This design was run with a modified .lib file in place of the original IHP SG13G2 PDK's. Gate delays, capacitances and power were changed (see the excerpt below), so these are not the results of the original IHP SG13G2. The PDK's .lef, .gds and wire RC files are unchanged.

`config.mk`:
```
export PLATFORM = ihp-sg13g2
export DESIGN_NAME = pe_mac_sequencer
export DESIGN_NICKNAME = d
export VERILOG_FILES = /design/src/rtl/pe_mac_sequencer.sv
export SDC_FILE = /design/constraint.sdc
export NUM_CORES = 1
export LEC_CHECK = 0
export ABC_CLOCK_PERIOD_IN_PS = 1300
export BUFFER_PORTS_ARGS = -buffer_cell sg13g2_buf_2
export CAP_MARGIN = 40
export CORE_UTILIZATION = 30
export CTS_CLUSTER_SIZE = 6
export DETAILED_ROUTE_END_ITERATION = 7
export LIB_FILES = /design/modified/sg13g2_stdcell_typ_1p20V_25C.lib
export PLACE_DENSITY = 0.53
export RECOVER_POWER = 50
export SETUP_SLACK_MARGIN = 0.2
export SYNTH_ARGS = -nofsm -noshare
export SYNTH_HDL_FRONTEND = slang
export SYNTH_SLANG_ARGS = --single-unit
```
`constraint.sdc`:
```
create_clock -name clk_i -period 1.3 [get_ports clk_i]
set_input_delay 0.26 -clock clk_i [delete_from_list [all_inputs] [get_ports clk_i]]
set_output_delay 0.26 -clock clk_i [all_outputs]
set_load 0.005 [all_outputs]
```
`src/rtl/pe_mac_sequencer.sv`:
```
// Sequencer for a single-PE MAC datapath: streams operand pairs into the PE and
// accumulates the sign-extended truncated products into a dot-product result.
module pe_mac_sequencer #(
  parameter int DATA_WIDTH = 16,
  parameter int ACC_WIDTH  = 32,
  parameter int LEN_WIDTH  = 8
) (
  input  logic                  clk_i,
  input  logic                  rst_i,
  input  logic                  start_i,
  input  logic [LEN_WIDTH-1:0]  len_i,
  output logic                  busy_o,
  input  logic                  in_valid_i,
  output logic                  in_ready_o,
  input  logic [DATA_WIDTH-1:0] in_a_i,
  input  logic [DATA_WIDTH-1:0] in_b_i,
  output logic [DATA_WIDTH-1:0] pe_operand_a_o,
  output logic [DATA_WIDTH-1:0] pe_operand_b_o,
  input  logic [DATA_WIDTH-1:0] pe_result_i,
  output logic                  out_valid_o,
  input  logic                  out_ready_i,
  output logic [ACC_WIDTH-1:0]  out_acc_o
);

  typedef enum logic [1:0] {
    IDLE  = 2'd0,
    RUN   = 2'd1,
    DRAIN = 2'd2,
    DONE  = 2'd3
  } state_t;

  state_t                 state_r;
  logic [LEN_WIDTH-1:0]   remaining_r;
  logic                   s1_v_r;
  logic [ACC_WIDTH-1:0]   acc_r;
  logic                   in_hs_s;

  function automatic logic [ACC_WIDTH-1:0] sext_result(input logic [DATA_WIDTH-1:0] v);
    return ACC_WIDTH'($signed(v));
  endfunction

  assign in_hs_s   = in_valid_i && in_ready_o;
  assign out_acc_o = acc_r;

  // Job FSM, operand stage and accumulator; handshake flags are registered from the next state.
  always_ff @(posedge clk_i or posedge rst_i) begin
    if (rst_i) begin
      state_r        <= IDLE;
      remaining_r    <= '0;
      s1_v_r         <= 1'b0;
      acc_r          <= '0;
      pe_operand_a_o <= '0;
      pe_operand_b_o <= '0;
      busy_o         <= 1'b0;
      in_ready_o     <= 1'b0;
      out_valid_o    <= 1'b0;
    end else begin
      // The product of the pair loaded last edge is consumed now; a new load re-arms s1_v.
      if (s1_v_r) begin
        acc_r <= acc_r + sext_result(pe_result_i);
      end else begin
        acc_r <= acc_r;
      end
      s1_v_r <= 1'b0;

      case (state_r)
        IDLE: begin
          if (start_i) begin
            acc_r       <= '0;
            remaining_r <= len_i;
            busy_o      <= 1'b1;
            if (len_i != '0) begin
              state_r    <= RUN;
              in_ready_o <= 1'b1;
            end else begin
              state_r     <= DONE;
              out_valid_o <= 1'b1;
            end
          end else begin
            state_r <= IDLE;
          end
        end
        RUN: begin
          if (in_hs_s) begin
            pe_operand_a_o <= in_a_i;
            pe_operand_b_o <= in_b_i;
            s1_v_r         <= 1'b1;
            remaining_r    <= remaining_r - LEN_WIDTH'(1);
            if (remaining_r == LEN_WIDTH'(1)) begin
              state_r    <= DRAIN;
              in_ready_o <= 1'b0;
            end else begin
              state_r <= RUN;
            end
          end else begin
            state_r <= RUN;
          end
        end
        DRAIN: begin
          state_r     <= DONE;
          in_ready_o  <= 1'b0;
          out_valid_o <= 1'b1;
        end
        DONE: begin
          if (out_ready_i) begin
            state_r     <= IDLE;
            out_valid_o <= 1'b0;
            busy_o      <= 1'b0;
          end else begin
            state_r <= DONE;
          end
        end
        default: begin
          state_r     <= IDLE;
          busy_o      <= 1'b0;
          in_ready_o  <= 1'b0;
          out_valid_o <= 1'b0;
        end
      endcase
    end
  end

endmodule

```
`ihp-sg13g2_excerpts/config.mk`:
```
# From ihp-sg13g2/config.mk (excerpt)
# The design's config.mk overrides what is set with ?=.
export DONT_USE_CELLS += \
sg13g2_lgcp_1 \
sg13g2_sighold \
sg13g2_slgcp_1 \
sg13g2_dfrbp_2
export CORE_MARGIN ?= 17.5
export PLACE_DENSITY ?= 0.65
export MIN_ROUTING_LAYER    ?= Metal2
export MAX_ROUTING_LAYER    ?= Metal5
```
`ihp-sg13g2_excerpts/tech.lef`:
```
# From ihp-sg13g2/lef/sg13g2_tech.lef (excerpt)
LAYER Metal2
  TYPE ROUTING ;
  DIRECTION VERTICAL ;
  PITCH 0.48 ;
  WIDTH 0.20 ;
END Metal2
LAYER Metal3
  TYPE ROUTING ;
  DIRECTION HORIZONTAL ;
  PITCH 0.42 ;
  WIDTH 0.20 ;
END Metal3
LAYER Metal4
  TYPE ROUTING ;
  DIRECTION VERTICAL ;
  PITCH 0.48 ;
  WIDTH 0.20 ;
END Metal4
LAYER Metal5
  TYPE ROUTING ;
  DIRECTION HORIZONTAL ;
  PITCH 0.42 ;
  WIDTH 0.20 ;
END Metal5
# From ihp-sg13g2/lef/sg13g2_stdcell.lef (excerpt)
SITE CoreSite
  CLASS CORE ;
  SIZE 0.48 BY 3.78 ;
END CoreSite
```
`ihp-sg13g2_excerpts/setRC.tcl`:
```
# From ihp-sg13g2/setRC.tcl (excerpt)
# kohm/um and pF/um, for estimates until the routed wires are extracted.
set_layer_rc -layer Metal2 -resistance 2.53519E-03 -capacitance 1.69121E-04
set_layer_rc -layer Metal3 -resistance 1.54329E-03 -capacitance 1.82832E-04
set_layer_rc -layer Metal4 -resistance 6.31424E-04 -capacitance 1.66454E-04
set_layer_rc -layer Metal5 -resistance 6.84051E-04 -capacitance 8.57431E-05
set_wire_rc -signal -resistance 2.07259E-03 -capacitance 1.73072E-04
set_wire_rc -clock -resistance 2.48603E-03 -capacitance 1.44812E-04
```
`ihp-sg13g2_excerpts/modified/cells.lib`:
```
/* modified .lib: these are not the original PDK's values */
/* An excerpt, not the whole library; the values are the modified ones that the flow read. It holds,
   for a selection of cell families, the type with the most instances after synthesis of run 1. It
   also covers part of the worst setup path after synthesis of run 1. Some of that path's arcs have
   their delay table, with only the index points near the path's slews and loads. Of an arc's
   conditions, only those that set its delay on the path are kept. The other tables are samples, cut
   to their first index points. Other cells, attributes and tables are omitted. */
/* /design/modified/sg13g2_stdcell_typ_1p20V_25C.lib (modified) */
library (sg13g2_stdcell_typ_1p20V_25C) {
  delay_model : table_lookup;
  capacitive_load_unit (1,pf);
  leakage_power_unit : "1pW";
  time_unit : "1ns";
  voltage_unit : "1V";
  input_threshold_pct_fall : 50;
  input_threshold_pct_rise : 50;
  nom_voltage : 1.2;
  output_threshold_pct_fall : 50;
  output_threshold_pct_rise : 50;
  slew_lower_threshold_pct_fall : 20;
  slew_lower_threshold_pct_rise : 20;
  slew_upper_threshold_pct_fall : 80;
  slew_upper_threshold_pct_rise : 80;
  power_lut_template (POWER_7x7ds1) {
    variable_1 : input_transition_time;
    variable_2 : total_output_net_capacitance;
  }
  lu_table_template (TIMING_DELAY_7x7ds1) {
    variable_1 : input_net_transition;
    variable_2 : total_output_net_capacitance;
  }
  power_lut_template (passive_POWER_7x1ds1) {
    variable_1 : input_transition_time;
  }
  cell (sg13g2_a21o_1) {
    area : 12.7008;
    pin (X) {
      direction : "output";
      function : "((A1*A2)+B1)";
      timing () {
        related_pin : "A1";
        timing_sense : positive_unate;
        timing_type : combinational;
        when : "!B1";
        cell_fall (TIMING_DELAY_7x7ds1) {
          index_1 ("0.0966, 0.174, 0.3294");
          index_2 ("0.001, 0.0234");
          values ( \
            "0.103627, 0.158296", \
            "0.120703, 0.176869", \
            "0.145566, 0.204842" \
          );
        }
      }
    }
    pin (A1) {
      direction : "input";
      capacitance : 0.00293499;
      rise_capacitance : 0.00292678;
      fall_capacitance : 0.00294321;
    }
    pin (A2) {
      direction : "input";
      capacitance : 0.00303193;
      rise_capacitance : 0.0030795;
      fall_capacitance : 0.00298434;
    }
    pin (B1) {
      direction : "input";
      capacitance : 0.00284216;
      rise_capacitance : 0.00291164;
      fall_capacitance : 0.00277269;
    }
  }
  cell (sg13g2_a21oi_1) {
    area : 9.072;
    cell_leakage_power : 140.807;
    pin (Y) {
      direction : "output";
      function : "!((A1*A2)+B1)";
      timing () {
        related_pin : "A1";
        timing_sense : negative_unate;
        timing_type : combinational;
        cell_fall (TIMING_DELAY_7x7ds1) {
          index_1 ("0.0186, 0.0966, 0.174");
          index_2 ("0.001, 0.0234, 0.039");
          values ( \
            "0.0335641, 0.114135, 0.168558", \
            "0.0583377, 0.149844, 0.204757", \
            "0.0738364, 0.181251, 0.239219" \
          );
        }
      }
    }
    pin (A1) {
      direction : "input";
      capacitance : 0.00325503;
      rise_capacitance : 0.00322479;
      fall_capacitance : 0.00328527;
    }
    pin (A2) {
      direction : "input";
      capacitance : 0.00329345;
      rise_capacitance : 0.00334349;
      fall_capacitance : 0.00324341;
    }
    pin (B1) {
      direction : "input";
      capacitance : 0.00310855;
      rise_capacitance : 0.0031847;
      fall_capacitance : 0.00303241;
    }
  }
  cell (sg13g2_a21oi_2) {
    area : 14.5152;
    pin (Y) {
      direction : "output";
      function : "!((A1*A2)+B1)";
      timing () {
        related_pin : "A2";
        timing_sense : negative_unate;
        timing_type : combinational;
        cell_rise (TIMING_DELAY_7x7ds1) {
          index_1 ("0.0186, 0.0966");
          index_2 ("0.001, 0.0468");
          values ( \
            "0.0433461, 0.157865", \
            "0.0667663, 0.186028" \
          );
        }
      }
    }
    pin (A1) {
      direction : "input";
      capacitance : 0.00627808;
      rise_capacitance : 0.00621876;
      fall_capacitance : 0.0063374;
    }
    pin (A2) {
      direction : "input";
      capacitance : 0.0065667;
      rise_capacitance : 0.00666507;
      fall_capacitance : 0.00646834;
    }
    pin (B1) {
      direction : "input";
      capacitance : 0.00609132;
      rise_capacitance : 0.00624418;
      fall_capacitance : 0.00593844;
    }
  }
  cell (sg13g2_and2_1) {
    area : 9.072;
    cell_leakage_power : 260.083;
    pin (X) {
      direction : "output";
      function : "(A*B)";
      timing () {
        related_pin : "A";
        timing_sense : positive_unate;
        timing_type : combinational;
        cell_rise (TIMING_DELAY_7x7ds1) {
          index_1 ("0.0186, 0.0966");
          index_2 ("0.001, 0.0234");
          values ( \
            "0.0497231, 0.101311", \
            "0.0738654, 0.126184" \
          );
        }
      }
    }
    pin (A) {
      direction : "input";
      capacitance : 0.00244086;
      rise_capacitance : 0.0024426;
      fall_capacitance : 0.00243911;
    }
    pin (B) {
      direction : "input";
      capacitance : 0.00243468;
      rise_capacitance : 0.00248592;
      fall_capacitance : 0.00238343;
    }
  }
  cell (sg13g2_buf_1) {
    area : 7.2576;
    cell_leakage_power : 197.467;
    pin (X) {
      direction : "output";
      function : "A";
    }
    pin (A) {
      direction : "input";
      capacitance : 0.0026029;
      rise_capacitance : 0.00263664;
      fall_capacitance : 0.00256916;
    }
  }
  cell (sg13g2_buf_8) {
    area : 23.5872;
    pin (X) {
      direction : "output";
      function : "A";
      timing () {
        related_pin : "A";
        timing_sense : positive_unate;
        timing_type : combinational;
        cell_rise (TIMING_DELAY_7x7ds1) {
          index_1 ("0.0186, 0.0966");
          index_2 ("0.001, 0.1872");
          values ( \
            "0.039668, 0.0913848", \
            "0.0665117, 0.119063" \
          );
        }
      }
    }
    pin (A) {
      direction : "input";
      capacitance : 0.00985065;
      rise_capacitance : 0.0100152;
      fall_capacitance : 0.00968613;
    }
  }
  cell (sg13g2_dfrbpq_1) {
    area : 48.9888;
    cell_leakage_power : 1097.61;
    pin (Q) {
      direction : "output";
      function : "IQ";
      timing () {
        related_pin : "CLK";
        timing_sense : non_unate;
        timing_type : rising_edge;
        cell_rise (TIMING_DELAY_7x7ds1) {
          index_1 ("0.0186, 0.0966, 0.174");
          index_2 ("0.001, 0.0234");
          values ( \
            "0.126613, 0.17946", \
            "0.157045, 0.210359", \
            "0.177837, 0.231053" \
          );
        }
      }
    }
    pin (CLK) {
      direction : "input";
      capacitance : 0.00252041;
      rise_capacitance : 0.00270211;
      fall_capacitance : 0.00230842;
      internal_power () {
        rise_power (passive_POWER_7x1ds1) {
          index_1 ("0.0186, 0.0966");
          values ( \
            "0.0110468, 0.0106605" \
          );
        }
      }
    }
    pin (D) {
      direction : "input";
      capacitance : 0.00129185;
      rise_capacitance : 0.00128267;
      fall_capacitance : 0.00130105;
    }
    pin (RESET_B) {
      direction : "input";
      capacitance : 0.00462886;
      rise_capacitance : 0.0046379;
      fall_capacitance : 0.00462133;
    }
    ff (IQ,IQN) {
      clear : "RESET_B'";
      clocked_on : "CLK";
      next_state : "D";
    }
  }
  cell (sg13g2_inv_1) {
    area : 5.4432;
    cell_leakage_power : 78.754;
    pin (Y) {
      direction : "output";
      function : "!(A)";
      timing () {
        related_pin : "A";
        timing_sense : negative_unate;
        timing_type : combinational;
        cell_rise (TIMING_DELAY_7x7ds1) {
          index_1 ("0.0186, 0.0966, 0.174");
          index_2 ("0.001, 0.0234, 0.039");
          values ( \
            "0.0137783, 0.0568809, 0.0858518", \
            "0.0266884, 0.0853439, 0.115469", \
            "0.0331377, 0.10789, 0.141529" \
          );
        }
      }
    }
    pin (A) {
      direction : "input";
      capacitance : 0.0029248;
      rise_capacitance : 0.00297758;
      fall_capacitance : 0.00287202;
    }
  }
  cell (sg13g2_mux2_1) {
    area : 18.144;
    cell_leakage_power : 317.777;
    pin (X) {
      direction : "output";
      function : "(!S*A0)+(S*A1)";
      timing () {
        related_pin : "A0";
        timing_sense : positive_unate;
        timing_type : combinational;
        cell_rise (TIMING_DELAY_7x7ds1) {
          index_1 ("0.0186, 0.0966, 0.174");
          index_2 ("0.001, 0.0234, 0.039");
          values ( \
            "0.0583219, 0.110455, 0.143224", \
            "0.0845385, 0.136917, 0.169757", \
            "0.102379, 0.155416, 0.188362" \
          );
        }
      }
      internal_power () {
        related_pin : "S";
        rise_power (POWER_7x7ds1) {
          index_1 ("0.0186, 0.0966, 0.174");
          index_2 ("0.001, 0.0234");
          values ( \
            "0.00925831, 0.00964652", \
            "0.00916514, 0.00953366", \
            "0.00913331, 0.00942962" \
          );
        }
      }
    }
    pin (A0) {
      direction : "input";
      capacitance : 0.00325324;
      rise_capacitance : 0.00330292;
      fall_capacitance : 0.00320355;
    }
    pin (A1) {
      direction : "input";
      capacitance : 0.00337499;
      rise_capacitance : 0.00342447;
      fall_capacitance : 0.00332551;
    }
    pin (S) {
      direction : "input";
      capacitance : 0.00590886;
      rise_capacitance : 0.00596301;
      fall_capacitance : 0.00585472;
    }
  }
  cell (sg13g2_nand2_1) {
    area : 7.2576;
    cell_leakage_power : 135.68;
    pin (Y) {
      direction : "output";
      function : "!(A*B)";
    }
    pin (A) {
      direction : "input";
      capacitance : 0.00305909;
      rise_capacitance : 0.0031033;
      fall_capacitance : 0.00301487;
    }
    pin (B) {
      direction : "input";
      capacitance : 0.00315681;
      rise_capacitance : 0.00328179;
      fall_capacitance : 0.00303181;
    }
  }
  cell (sg13g2_nand2b_1) {
    area : 9.072;
    pin (Y) {
      direction : "output";
      function : "!(!A_N*B)";
      timing () {
        related_pin : "A_N";
        timing_sense : positive_unate;
        timing_type : combinational;
        cell_fall (TIMING_DELAY_7x7ds1) {
          index_1 ("0.0186, 0.0966, 0.174");
          index_2 ("0.001, 0.0234");
          values ( \
            "0.0745539, 0.188836", \
            "0.112881, 0.22787", \
            "0.13666, 0.252002" \
          );
        }
      }
    }
    pin (A_N) {
      direction : "input";
      capacitance : 0.00237671;
      rise_capacitance : 0.00240843;
      fall_capacitance : 0.002345;
    }
    pin (B) {
      direction : "input";
      capacitance : 0.00320689;
      rise_capacitance : 0.00333233;
      fall_capacitance : 0.00308146;
    }
  }
  cell (sg13g2_nor2_1) {
    area : 7.2576;
    cell_leakage_power : 121.898;
    pin (Y) {
      direction : "output";
      function : "!(A+B)";
      internal_power () {
        related_pin : "B";
        rise_power (POWER_7x7ds1) {
          index_1 ("0.0186, 0.0966");
          index_2 ("0.001, 0.0234, 0.039");
          values ( \
            "0.00212556, 0.00252312, 0.00252551", \
            "0.00204618, 0.0022821, 0.0023159" \
          );
        }
      }
    }
    pin (A) {
      direction : "input";
      capacitance : 0.00240214;
      rise_capacitance : 0.00237962;
      fall_capacitance : 0.00242465;
    }
    pin (B) {
      direction : "input";
      capacitance : 0.00230606;
      rise_capacitance : 0.00236429;
      fall_capacitance : 0.00224782;
    }
  }
  cell (sg13g2_nor4_1) {
    area : 10.8864;
    pin (Y) {
      direction : "output";
      function : "!(A+B+C+D)";
      timing () {
        related_pin : "B";
        timing_sense : negative_unate;
        timing_type : combinational;
        cell_fall (TIMING_DELAY_7x7ds1) {
          index_1 ("0.0966, 0.174");
          index_2 ("0.001, 0.0234, 0.039");
          values ( \
            "0.0446325, 0.0928474, 0.119222", \
            "0.0585027, 0.119084, 0.14943" \
          );
        }
      }
    }
    pin (A) {
      direction : "input";
      capacitance : 0.00235953;
      rise_capacitance : 0.0023324;
      fall_capacitance : 0.00238666;
    }
    pin (B) {
      direction : "input";
      capacitance : 0.00237237;
      rise_capacitance : 0.00236516;
      fall_capacitance : 0.00237957;
    }
    pin (C) {
      direction : "input";
      capacitance : 0.00234814;
      rise_capacitance : 0.00235907;
      fall_capacitance : 0.0023372;
    }
    pin (D) {
      direction : "input";
      capacitance : 0.00223775;
      rise_capacitance : 0.00231032;
      fall_capacitance : 0.00216518;
    }
  }
  cell (sg13g2_o21ai_1) {
    area : 9.072;
    cell_leakage_power : 250.747;
    pin (Y) {
      direction : "output";
      function : "!((A1+A2)*B1)";
      timing () {
        related_pin : "A1";
        timing_sense : negative_unate;
        timing_type : combinational;
        cell_rise (TIMING_DELAY_7x7ds1) {
          index_1 ("0.0186, 0.0966, 0.174");
          index_2 ("0.001, 0.0234, 0.039");
          values ( \
            "0.0441154, 0.147594, 0.218449", \
            "0.0629299, 0.168981, 0.240024", \
            "0.0751634, 0.187285, 0.258587" \
          );
        }
      }
    }
    pin (A1) {
      direction : "input";
      capacitance : 0.00370871;
      rise_capacitance : 0.0038106;
      fall_capacitance : 0.00360681;
    }
    pin (A2) {
      direction : "input";
      capacitance : 0.00367466;
      rise_capacitance : 0.00388029;
      fall_capacitance : 0.00346903;
    }
    pin (B1) {
      direction : "input";
      capacitance : 0.00353059;
      rise_capacitance : 0.00362958;
      fall_capacitance : 0.0034316;
    }
  }
  cell (sg13g2_or3_1) {
    area : 12.7008;
    cell_leakage_power : 176.788;
    pin (X) {
      direction : "output";
      function : "(A+B+C)";
      timing () {
        related_pin : "A";
        timing_sense : positive_unate;
        timing_type : combinational;
        cell_rise (TIMING_DELAY_7x7ds1) {
          index_1 ("0.0186, 0.0966");
          index_2 ("0.001, 0.0234");
          values ( \
            "0.0516451, 0.105758", \
            "0.0843536, 0.138782" \
          );
        }
      }
    }
    pin (A) {
      direction : "input";
      capacitance : 0.00316496;
      rise_capacitance : 0.00317787;
      fall_capacitance : 0.00315207;
    }
    pin (B) {
      direction : "input";
      capacitance : 0.00308371;
      rise_capacitance : 0.00312854;
      fall_capacitance : 0.00303887;
    }
    pin (C) {
      direction : "input";
      capacitance : 0.00293176;
      rise_capacitance : 0.00304926;
      fall_capacitance : 0.00281427;
    }
  }
  cell (sg13g2_xnor2_1) {
    area : 14.5152;
    cell_leakage_power : 235.668;
    pin (Y) {
      direction : "output";
      function : "!(A^B)";
      timing () {
        related_pin : "A";
        timing_sense : non_unate;
        timing_type : combinational;
        cell_rise (TIMING_DELAY_7x7ds1) {
          index_1 ("0.0186, 0.0966");
          index_2 ("0.001, 0.0234, 0.039");
          values ( \
            "0.0364454, 0.124898, 0.185152", \
            "0.0548983, 0.146451, 0.206949" \
          );
        }
      }
    }
    pin (A) {
      direction : "input";
      capacitance : 0.00567801;
      rise_capacitance : 0.00571153;
      fall_capacitance : 0.00564449;
    }
    pin (B) {
      direction : "input";
      capacitance : 0.00513919;
      rise_capacitance : 0.00516071;
      fall_capacitance : 0.00511768;
    }
  }
}
```
Results with the modified .lib:
The excerpt's cells in the synthesized netlist of run 1.
Instances and area: dfrbpq_1 (count 78, total area 3821.1 sq um); nor2_1 (count 60, total area 435.5 sq um); mux2_1 (count 51, total area 925.3 sq um); o21ai_1 (count 43, total area 390.1 sq um); nand2_1 (count 39, total area 283.0 sq um); a21oi_1 (count 38, total area 344.7 sq um); and2_1 (count 21, total area 190.5 sq um); inv_1 (count 20, total area 108.9 sq um); xnor2_1 (count 18, total area 261.3 sq um); buf_1 (count 17, total area 123.4 sq um); nand2b_1 (count 11, total area 99.8 sq um); a21o_1 (count 10, total area 127.0 sq um); nor4_1 (count 8, total area 87.1 sq um); or3_1 (count 7, total area 88.9 sq um); buf_8 (count 2, total area 47.2 sq um); a21oi_2 (count 1, total area 14.5 sq um); types not in the excerpt (21) (count 125, total area 1413.1 sq um); total (count 549, total area 8761.4 sq um).

Slew, load and delay along the worst setup path after synthesis of run 1. Ideal clock, no wire load.

Path kind: input to register. Arrival at the input port: 0.2600 ns.

Arcs: buf_8 (timing arc A to X, edge in and out rise to rise, slew at the input 0.0000 ns, load 0.0240 pF, cell delay 0.0396 ns); a21oi_1 (timing arc A1 to Y, edge in and out rise to fall, slew at the input 0.0175 ns, load 0.0023 pF, cell delay 0.0380 ns); nand2b_1 (timing arc A_N to Y, edge in and out fall to fall, slew at the input 0.0369 ns, load 0.0032 pF, cell delay 0.0948 ns); a221oi_1 (timing arc B2 to Y, edge in and out fall to rise, slew at the input 0.0427 ns, load 0.0047 pF, cell delay 0.1273 ns); nor4_1 (timing arc B to Y, edge in and out rise to fall, slew at the input 0.1100 ns, load 0.0032 pF, cell delay 0.0520 ns); a221oi_1 (timing arc A2 to Y, edge in and out fall to rise, slew at the input 0.0322 ns, load 0.0044 pF, cell delay 0.1314 ns); buf_4 (timing arc A to X, edge in and out rise to rise, slew at the input 0.1068 ns, load 0.0359 pF, cell delay 0.1033 ns); nand4_1 (timing arc C to Y, edge in and out rise to fall, slew at the input 0.0391 ns, load 0.0060 pF, cell delay 0.1500 ns); a21o_1 (timing arc A1 to X, edge in and out fall to fall, slew at the input 0.1318 ns, load 0.0065 pF, cell delay 0.1249 ns); a21oi_2 (timing arc A2 to Y, edge in and out fall to rise, slew at the input 0.0324 ns, load 0.0013 pF, cell delay 0.0482 ns).

Arrival time: 1.1695 ns. Data required time: 1.2042 ns. Slack: 0.0347 ns.

Results with the modified .lib:
==> results of run 1 <==
## metal layers
metal | GRT usage | vias to the layer above | routed length (um)
Metal1 | - | 2525 | -
Metal2 | 0.1605 | 2153 | 11570
Metal3 | 0.1065 | 62 | 9304
Metal4 | 0 | 2 | 247
Metal5 | 0 | - | 11
## path summary, 6_finish.rpt
kind,slack [ps],end,cells past startpoint,start
worst min register to register,230,remaining_r[2],2,remaining_r[2]
worst max register to register,60,out_acc_o[22],9,out_acc_o[8]
max in group asynchronous,640,out_acc_o[1],4,rst_i
worst max-delay path,60,out_acc_o[22],9,out_acc_o[8]
min in group asynchronous,270,out_acc_o[27],2,rst_i
worst min-delay path,190,pe_operand_b_o[11],2,in_b_i[11]
## metrics by stage
stage	std cells	setup slack [ps]	power [mW]	cell area (sq um)	utilization
finish	817	55.80	11.76	11760	0.4150
global route	817	-17.51	12.47	11760	0.4150
CTS	785	81.74	11.57	11390	0.4017
detailed placement	747	-138.8	8.986	10410	0.3672
global placement	747	-117.2	8.921	10410	0.3672
floorplan	549	87.99	7.491	8849	-
## registers in the layout (all words and copies together), names as in the netlist
signal          cells
state_r             2
out_acc_o          32
out_valid_o         1
pe_operand_b_o     16
busy_o              1
remaining_r         8
pe_operand_a_o     16
in_ready_o          1
s1_v_r              1
## synthesized netlist by cell type, types with 4 or more instances
cell type,instances
nor2b_1,4
nand2b_1,11
nor3_1,21
xnor2_1,18
or3_1,7
buf_2,4
nand3b_1,7
and4_1,4
a221oi_1,4
nand2_1,39
a22oi_1,9
and3_1,7
nor2_1,60
dfrbpq_1,78
xor2_1,9
or2_1,7
mux2_1,51
buf_1,17
a21oi_1,38
nor4_1,8
inv_1,20
buf_4,7
o21ai_1,43
nand3_1,22
a21o_1,10
and2_1,21
nand4_1,9
## kinds of logic after synthesis
| kind of cell | synth area share |
|---|---|
| compound gates | 0.1178 |
| buf+inv | 0.04763 |
| mux | 0.1079 |
| xor+xnor | 0.04473 |
| simple gates | 0.2458 |
| flops | 0.4361 |
## power by group through the flow
stage                     Sequential, mW  Clock [mW]  Combinational, mW
final                               5.42        2.39               3.95
after global routing                5.54        2.54               4.38
after CTS                           5.43        2.45               3.69
after detailed placement            5.44           0               3.55
after global placement              5.41           0               3.52
after floorplan                     5.25           0               2.24
## area by class of cell
class | instances | area, sq um | share of cell area
multi-input combinational | 421 | 4661 | 0.3963
sequential | 78 | 3841 | 0.3266
timing repair buffer | 279 | 2386 | 0.2029
clock buffer | 19 | 763.9 | 0.06495
inverter | 20 | 108.9 | 0.009256
## worst max-delay path: stages (launching register included)
cell and delay, ps:
dfrbpq_1 200, nor2_1 60, or4_2 190, a21o_1 100
a221oi_1 140, buf_4 110, buf_8 60, mux2_2 130
or3_1 100, a21oi_1 50
## cells in the final DEF (no fill, tap or decap), types with 10 or more instances in the layout
master / count
nand3_1: 22
and2_1: 21
nor3_1: 18
nand2_1: 34
a21oi_1: 28
inv_1: 20
o21ai_1: 43
xnor2_1: 18
dfrbpq_2: 11
dfrbpq_1: 67
buf_1: 157
a21oi_2: 11
buf_2: 114
mux2_1: 51
buf_8: 10
nor2_1: 56
buf_16: 16
nand2b_1: 10
## timing repair
action,in CTS,in global routing
endpoints found under the hold margin,0,0
setup buffers,19,32
endpoints found under the setup margin,21,31
gates resized for setup,21,30
pin swaps,24,25
==> impl_metrics.env, run 1 <==
export IMPL_grt_start_max_net_pins=17
export IMPL_fin_nets=878
export IMPL_ys_flop_type="dfrbpq_1"
export IMPL_clock_latency_ps=210
export IMPL_cp_required_ps=1420
export IMPL_hp_class="in -> reg"
export IMPL_route_detailed_drc=0
export IMPL_setup_violations=0
export IMPL_hold_violations=0
export IMPL_final_layout_size_suffix_gt1_frac=0.2326
export IMPL_cts_max_path_buffers=2
export IMPL_syn2layout_area_growth_pct=34.23
export IMPL_violations="max-fanout violations"
export IMPL_htree_num_levels=4
export IMPL_ys_ff_latch=78
export IMPL_routed_via_count=4742
export IMPL_cts_root_buffer="buf_8"
export IMPL_end_kind="register"
export IMPL_netlist_top_cell_by_area="dfrbpq_1"
export IMPL_p_leak_nw=2270
export IMPL_pwr_share_comb=0.336
export IMPL_grt_pass1_vias=4966
export IMPL_synth_seq_area_share=0.4361
export IMPL_start_util=0.3092
export IMPL_syn_nets=610
export IMPL_insertedDiodeCount=0
export IMPL_drt_total_wl_mm=21.13
export IMPL_io_pins=128
export IMPL_relSlewSlack=0.9081
export IMPL_numPortBuffers=127
export IMPL_max_freq_mhz=803.7
export IMPL_firstDrtPassIters=4
export IMPL_post_route_period_util=0.9571
export IMPL_core_sq_um=28340
export IMPL_peakVddDrop_v=0.01284
export IMPL_outcome="complete, but fails checks"
export IMPL_tap_cells=0
export IMPL_fin_setup_tns_ps=0
export IMPL_cts_tree="built"
export IMPL_die_x_um=205.9
export IMPL_hold_buffers=0
export IMPL_grt_overflow=0
export IMPL_tightestPinTransition_ps=230.4
export IMPL_ys_top_cells_by_area="dfrbpq_1 44%, mux2_1 11%, nor2_1 5.0%, o21ai_1 4.5%, a21oi_1 3.9%"
export IMPL_grt_pass1_wl_mm=32.32
export IMPL_synth_top_area_share=0.4361
export IMPL_die_area_sq_um=42390
export IMPL_ys_warn_count=1
export IMPL_p_seq_frac=0.461
export IMPL_cap_violations=0
export IMPL_clock_power_share=0.203
export IMPL_drt_iter0_drc=240
export IMPL_power_internal_mw=8.318
export IMPL_p_sw_frac=0.2923
export IMPL_drv_fanout=1
export IMPL_vias_per_cell=5.804
export IMPL_grt_use_total=0.06541
export IMPL_dp_hpwl_mm=16.07
export IMPL_switchingPower_mw=3.436
export IMPL_avgSynthCellArea_sq_um=15.96
export IMPL_num_rows=44
export IMPL_die_h_um=205.9
export IMPL_crit_type="reg -> reg"
export IMPL_arrival_ps=1360
export IMPL_syn_inst=549
export IMPL_pwr_density_cell_nw_per_um2=999.6
export IMPL_antenna_found_initial=0
export IMPL_nFillCells=1773
export IMPL_drv_slew=0
export IMPL_critical_path_max_fanout=7
export IMPL_clock_sinks=78
export IMPL_wl_per_cell_um=25.86
export IMPL_synthesis_area_sq_um=8762
export IMPL_ys_types=37
export IMPL_min_period_ps=1244
export IMPL_ant_nets=0
export IMPL_cts_made_buffers=17
export IMPL_clock_skew_final_ps=6.818
export IMPL_whs_ps=185.6
export IMPL_clkSlewWorstSetupHoldPaths_ps=20
export IMPL_rsz0062_at_grt="yes"
export IMPL_place_congestion=0.4999
export IMPL_cp_start_kind="register"
Power figures use the tool's default switching activity.
==> run 2, diff against run 1 <==
--- a/config.mk
+++ b/config.mk
@@ -12,7 +12,6 @@
 export CTS_CLUSTER_SIZE = 6
 export DETAILED_ROUTE_END_ITERATION = 7
 export LIB_FILES = /design/modified/sg13g2_stdcell_typ_1p20V_25C.lib
-export PLACE_DENSITY = 0.53
 export RECOVER_POWER = 50
 export SETUP_SLACK_MARGIN = 0.2
 export SYNTH_ARGS = -nofsm -noshare
Results with the modified .lib:
==> run 2 against run 1 <==
  * The run still ends with max-fanout violations unresolved
  * Clock skew rose by 2.0 ps
  * Non-clock buffer count rose by 14
  * Power fell by 0.30%
  * Die area did not move
  * Maximum frequency rose by 1.4%
  * Wire length fell by 2.7%
  * Core utilization rose by 0.19 points
  * Clock power barely moved
  * Largest cell class unchanged
==> impl_metrics.env, run 2 (same netlist as run 1, synthesis figures left out) <==
export IMPL_rsz0062_at_grt="yes"
export IMPL_syn2layout_area_growth_pct=34.85
export IMPL_regToRegStartpoint="out_acc_o[2]"
export IMPL_max_freq_mhz=814.9
export IMPL_cts_root_buffer="buf_8"
export IMPL_min_from="in_a_i[0]"
export IMPL_drv_slew=0
export IMPL_start_util=0.3092
export IMPL_min_to="pe_operand_a_o[0]"
export IMPL_ant_nets=0
export IMPL_final_design_area_no_fill_sq_um=11820
export IMPL_cp_top_family="compound AO/OA/AOI/OAI gates"
export IMPL_place_congestion=0.4756
export IMPL_drv_fanout=1
export IMPL_violations="max-fanout violations"
export IMPL_cap_violations=0
export IMPL_cts_made_buffers=17
export IMPL_cp_num_buf_inv=3
export IMPL_drt_total_wl_mm=20.56
export IMPL_core_sq_um=28340
export IMPL_vias_per_cell=5.735
export IMPL_instances_no_fill=831
export IMPL_final_layout_size_suffix_gt1_frac=0.2238
export IMPL_cp_required_ps=1410
export IMPL_tightestPinTransition_ps=230.3
export IMPL_pwr_share_comb=0.339
export IMPL_setup_violations=0
export IMPL_power_internal_mw=8.296
export IMPL_antenna_found_initial=0
export IMPL_post_route_period_util=0.9440
export IMPL_p_sw_frac=0.2920
export IMPL_dp_hpwl_mm=15.86
export IMPL_p_seq_frac=0.457
export IMPL_worst_path_max_delay_cell="dfrbpq_2"
export IMPL_tap_cells=0
export IMPL_arrival_ps=1340
export IMPL_clkSlewWorstSetupHoldPaths_ps=20
export IMPL_clock_skew_final_ps=8.783
export IMPL_largest_reg_flops=32
export IMPL_switchingPower_mw=3.422
export IMPL_register_area_sq_um=3839
export IMPL_end_kind="register"
export IMPL_max_stage_delay_ps=150
export IMPL_grt_pass1_vias=4872
export IMPL_peakVddDrop_v=0.01427
export IMPL_numPortBuffers=127
export IMPL_grt_use_total=0.06447
export IMPL_firstDrtPassIters=4
export IMPL_die_h_um=205.9
export IMPL_crit_type="reg -> reg"
export IMPL_place_area_sq_um=10640
export IMPL_nFillCells=1787
export IMPL_hp_class="in -> reg"
export IMPL_critical_path_max_fanout=6
export IMPL_io_pins=128
export IMPL_clock_sinks=78
export IMPL_grt_overflow=0
export IMPL_r2r_end="out_acc_o[24]"
export IMPL_insertedDiodeCount=0
export IMPL_htree_num_levels=4
export IMPL_clock_power_share=0.204
export IMPL_rrSetupSlack_ps=70
export IMPL_multiInputGateArea_sq_um=4656
export IMPL_die_area_sq_um=42390
export IMPL_path_cells="nand3_1 > o21ai_1 > buf_1 > o21ai_1 > a21o_1 > a221oi_1 > buf_2 > buf_8 > nand2_2 > mux2_1 > mux2_1"
export IMPL_pwr_density_cell_nw_per_um2=992.0
export IMPL_wl_per_cell_um=24.74
export IMPL_clock_latency_ps=220
export IMPL_placed_cells=777
export IMPL_cp_start_kind="register"
export IMPL_most_common_layout_cells="173 x buf_1, 116 x buf_2, 68 x dfrbpq_1"
export IMPL_outcome="complete, but fails checks"
export IMPL_die_x_um=205.9
export IMPL_final_common_cell="buf_1"
export IMPL_min_period_ps=1227
export IMPL_cts_max_path_buffers=2
export IMPL_grt_pass1_wl_mm=31.41
export IMPL_r2r_cells=11
export IMPL_route_detailed_drc=0
export IMPL_grt_start_max_net_pins=17
export IMPL_routed_via_count=4766
export IMPL_p_leak_nw=2250
export IMPL_drt_iter0_drc=203
export IMPL_holdPathStages=2
export IMPL_fin_nets=892
export IMPL_hold_violations=0
export IMPL_num_rows=44
export IMPL_relSlewSlack=0.9082
export IMPL_cts_tree="built"
run 2: changes by cell type in the layout (fill, tap and decap cells not counted), moves of 2 or more:
cell,change
a21oi_1,-2
buf_1,+16
a21oi_2,+2
buf_8,-5
buf_2,+2
run 2: how the worst max path moves through the flow:
stage | from | to | slack (ps) | cells past startpoint
4_1_cts | out_acc_o[3] | out_acc_o[24] | 90 | 11
2_1_floorplan | pe_result_i[10] | out_acc_o[24] | 90 | 10
3_3_place_gp | pe_result_i[5] | out_acc_o[23] | -90 | 12
3_5_place_dp | pe_result_i[13] | out_acc_o[31] | -100 | 11
6_report | out_acc_o[2] | out_acc_o[24] | 70 | 11
5_1_grt | out_acc_o[6] | out_acc_o[8] | -20 | 15
run 2: through the flow:
stage	TNS (ps)	hold slack [ps]	utilization	setup slack (ps)	power, mW
global placement	-762.2	224.3	0.3754	-90.96	9.055
floorplan	0	209.7	-	87.99	7.491
CTS	0	164.0	0.4093	86.59	11.68
global route	-59.14	150.8	0.4169	-16.64	12.44
detailed placement	-789.5	231.0	0.3754	-100.3	9.106
finish	0	188.9	0.4169	72.79	11.72
run 2: worst reg2reg max path: cells and delay by family (launching register included):
| family | cells | stage delay, ps |
|---|---|---|
| AOI/OAI and AO/OA | 4 | 350 |
| buffers and inverters | 3 | 230 |
| DFF | 1 | 150 |
| muxes | 2 | 230 |
| and+or+nand+nor | 2 | 180 |
run 2: routing by layer:
| layer | share of wire | vias up | track usage | wire [um] |
|---|---|---|---|---|
| Metal4 | 0.027 | 0 | 0 | 557 |
| Metal5 | 0 | - | 0 | 0 |
| Metal2 | 0.54 | 2144 | 0.1620 | 11090 |
| Metal3 | 0.43 | 80 | 0.1020 | 8912 |
| Metal1 | - | 2542 | - | - |
run 2: cell type report:
class | count | share of cell area
Multi-Input combinational cell | 421 | 0.3940
Sequential cell | 78 | 0.3249
Timing Repair Buffer | 293 | 0.2072
Inverter | 20 | 0.009214
Clock buffer | 19 | 0.06465
run 2: timing repair:
action	in CTS	in global routing
endpoints found under the setup margin	20	53
hold buffers	0	0
setup buffers	19	16
resized for setup	19	27
pin swaps	19	34
run 2: power groups by stage:
stage / Clock [mW] / Combinational (mW) / Sequential, mW
floorplan: 0 / 2.24 / 5.25
global placement: 0 / 3.72 / 5.33
detailed placement: 0 / 3.75 / 5.36
CTS: 2.45 / 3.87 / 5.36
global route: 2.55 / 4.42 / 5.47
finish: 2.39 / 3.97 / 5.36
==> run 3, diff against run 2 <==
--- a/config.mk
+++ b/config.mk
@@ -8,6 +8,7 @@
 export ABC_CLOCK_PERIOD_IN_PS = 1300
 export BUFFER_PORTS_ARGS = -buffer_cell sg13g2_buf_2
 export CAP_MARGIN = 40
+export CORE_MARGIN = 20
 export CORE_UTILIZATION = 30
 export CTS_CLUSTER_SIZE = 6
 export DETAILED_ROUTE_END_ITERATION = 7
Results with the modified .lib:
==> run 3 against run 2 <==
  * The run still ends with max-fanout violations unresolved
  * First-iteration DRC count increased by 17%
  * Maximum frequency decreased by 3.2%
  * Final cell count decreased by 3.9%
==> impl_metrics.env, run 3 (same netlist as run 1, synthesis figures left out) <==
export IMPL_outcome="complete, but fails checks"
export IMPL_violations="max-fanout violations"
export IMPL_wl_per_cell_um=26.06
export IMPL_drt_iter0_drc=237
export IMPL_die_h_um=210.9
export IMPL_peakVddDrop_v=0.01562
export IMPL_rsz0062_at_grt="yes"
export IMPL_vias_per_cell=5.864
export IMPL_cts_max_path_buffers=2
export IMPL_largest_reg_flops=32
export IMPL_num_rows=44
export IMPL_clock_skew_final_ps=7.922
export IMPL_drv_slew=0
export IMPL_crit_type="reg -> reg"
export IMPL_tightestPinTransition_ps=252.1
export IMPL_pwr_density_cell_nw_per_um2=1003
export IMPL_grt_pass1_wl_mm=32.08
export IMPL_nFillCells=1799
export IMPL_cts_made_buffers=17
export IMPL_max_freq_mhz=788.6
export IMPL_grt_start_max_net_pins=17
export IMPL_io_pins=128
export IMPL_routed_via_count=4685
export IMPL_insertedDiodeCount=0
export IMPL_final_design_area_no_fill_sq_um=11550
export IMPL_multiInputGateArea_sq_um=4654
export IMPL_p_leak_nw=2289
export IMPL_most_common_layout_cells="144 x buf_1, 114 x buf_2, 65 x dfrbpq_1"
export IMPL_dp_hpwl_mm=16.33
export IMPL_holdPathStages=2
export IMPL_place_congestion=0.5187
export IMPL_hold_violations=0
export IMPL_htree_num_levels=4
export IMPL_clkSlewWorstSetupHoldPaths_ps=20
export IMPL_hold_buffers=0
export IMPL_instances_no_fill=799
export IMPL_clock_latency_ps=220
export IMPL_fin_nets=860
export IMPL_die_area_sq_um=44480
export IMPL_die_x_um=210.9
export IMPL_final_common_cell="buf_1"
export IMPL_clock_sinks=78
export IMPL_placed_cells=758
export IMPL_cts_tree="built"
export IMPL_arrival_ps=1380
export IMPL_register_area_sq_um=3845
export IMPL_firstDrtPassIters=4
export IMPL_r2r_cells=10
export IMPL_route_detailed_drc=0
export IMPL_ant_nets=0
export IMPL_grt_pass1_vias=4816
export IMPL_cap_violations=0
export IMPL_end_kind="register"
export IMPL_min_period_ps=1268
export IMPL_cts_root_buffer="buf_8"
export IMPL_relSlewSlack=0.8995
export IMPL_cp_required_ps=1410
export IMPL_drt_total_wl_mm=20.82
export IMPL_antenna_found_initial=0
export IMPL_hp_class="in -> reg"
export IMPL_critical_path_max_fanout=5
export IMPL_grt_overflow=0
export IMPL_drv_fanout=1
export IMPL_setup_violations=0
export IMPL_numPortBuffers=127
export IMPL_core_sq_um=28340
export IMPL_start_util=0.3092
export IMPL_grt_use_total=0.06297
export IMPL_syn2layout_area_growth_pct=31.77
export IMPL_tap_cells=0
export IMPL_post_route_period_util=0.9754
export IMPL_cp_start_kind="register"
export IMPL_final_layout_size_suffix_gt1_frac=0.2328
export IMPL_whs_ps=188.2
export IMPL_place_area_sq_um=10540
## run 3: final timing paths
path / startpoint / endpoint / slack (ps)
min: in_a_i[2] / pe_operand_a_o[2] / 190
max in group asynchronous: rst_i / out_acc_o[9] / 530
max reg2reg: out_acc_o[1] / out_acc_o[30] / 30
min in group asynchronous: rst_i / pe_operand_b_o[12] / 270
min reg2reg: remaining_r[2] / remaining_r[2] / 230
max: out_acc_o[1] / out_acc_o[30] / 30
## run 3: report_power, final
group,switching [mW],internal [mW]
combinational,1.94,1.88
clock,0.824,1.55
sequential,0.611,4.78
## run 3: worst max-delay path, cell delays in order (launching register included)
cell and delay, ps:
dfrbpq_2 150, a22oi_1 90, nor4_2 120, o21ai_1 90, a21o_1 110, a221oi_1 140, buf_2 90, buf_8 50
nand4_1 130, a21o_1 130, a21oi_2 40
## run 3: area by class of cell
cell class	count	area share
multi-input combinational	421	0.4031
sequential	78	0.3330
timing repair buffer	261	0.1883
clock buffer	19	0.06616
inverter	20	0.009430
## run 3: what timing repair did
action	CTS	global route
gates resized for setup	17	25
setup endpoints to repair	21	31
pin swaps	20	32
setup buffers	14	8
## run 3: routing by layer
metal | up-vias | track usage | wire length [um]
Metal1 | 2487 | - | -
Metal2 | 2123 | 0.1607 | 11600
Metal3 | 75 | 0.09814 | 8795
Metal4 | 0 | 0 | 428
Metal5 | - | 0 | 0
## run 3: stage by stage
step	utilization	power, mW	setup WS, ps	setup TNS, ps
after global routing	0.4074	12.29	-71.18	-412.3
after global placement	0.3720	9.038	-100.0	-815.9
after floorplan	-	7.491	87.99	0
after detailed placement	0.3720	9.099	-112.0	-982.8
final	0.4074	11.58	31.94	0
after CTS	0.4045	11.64	23.45	0
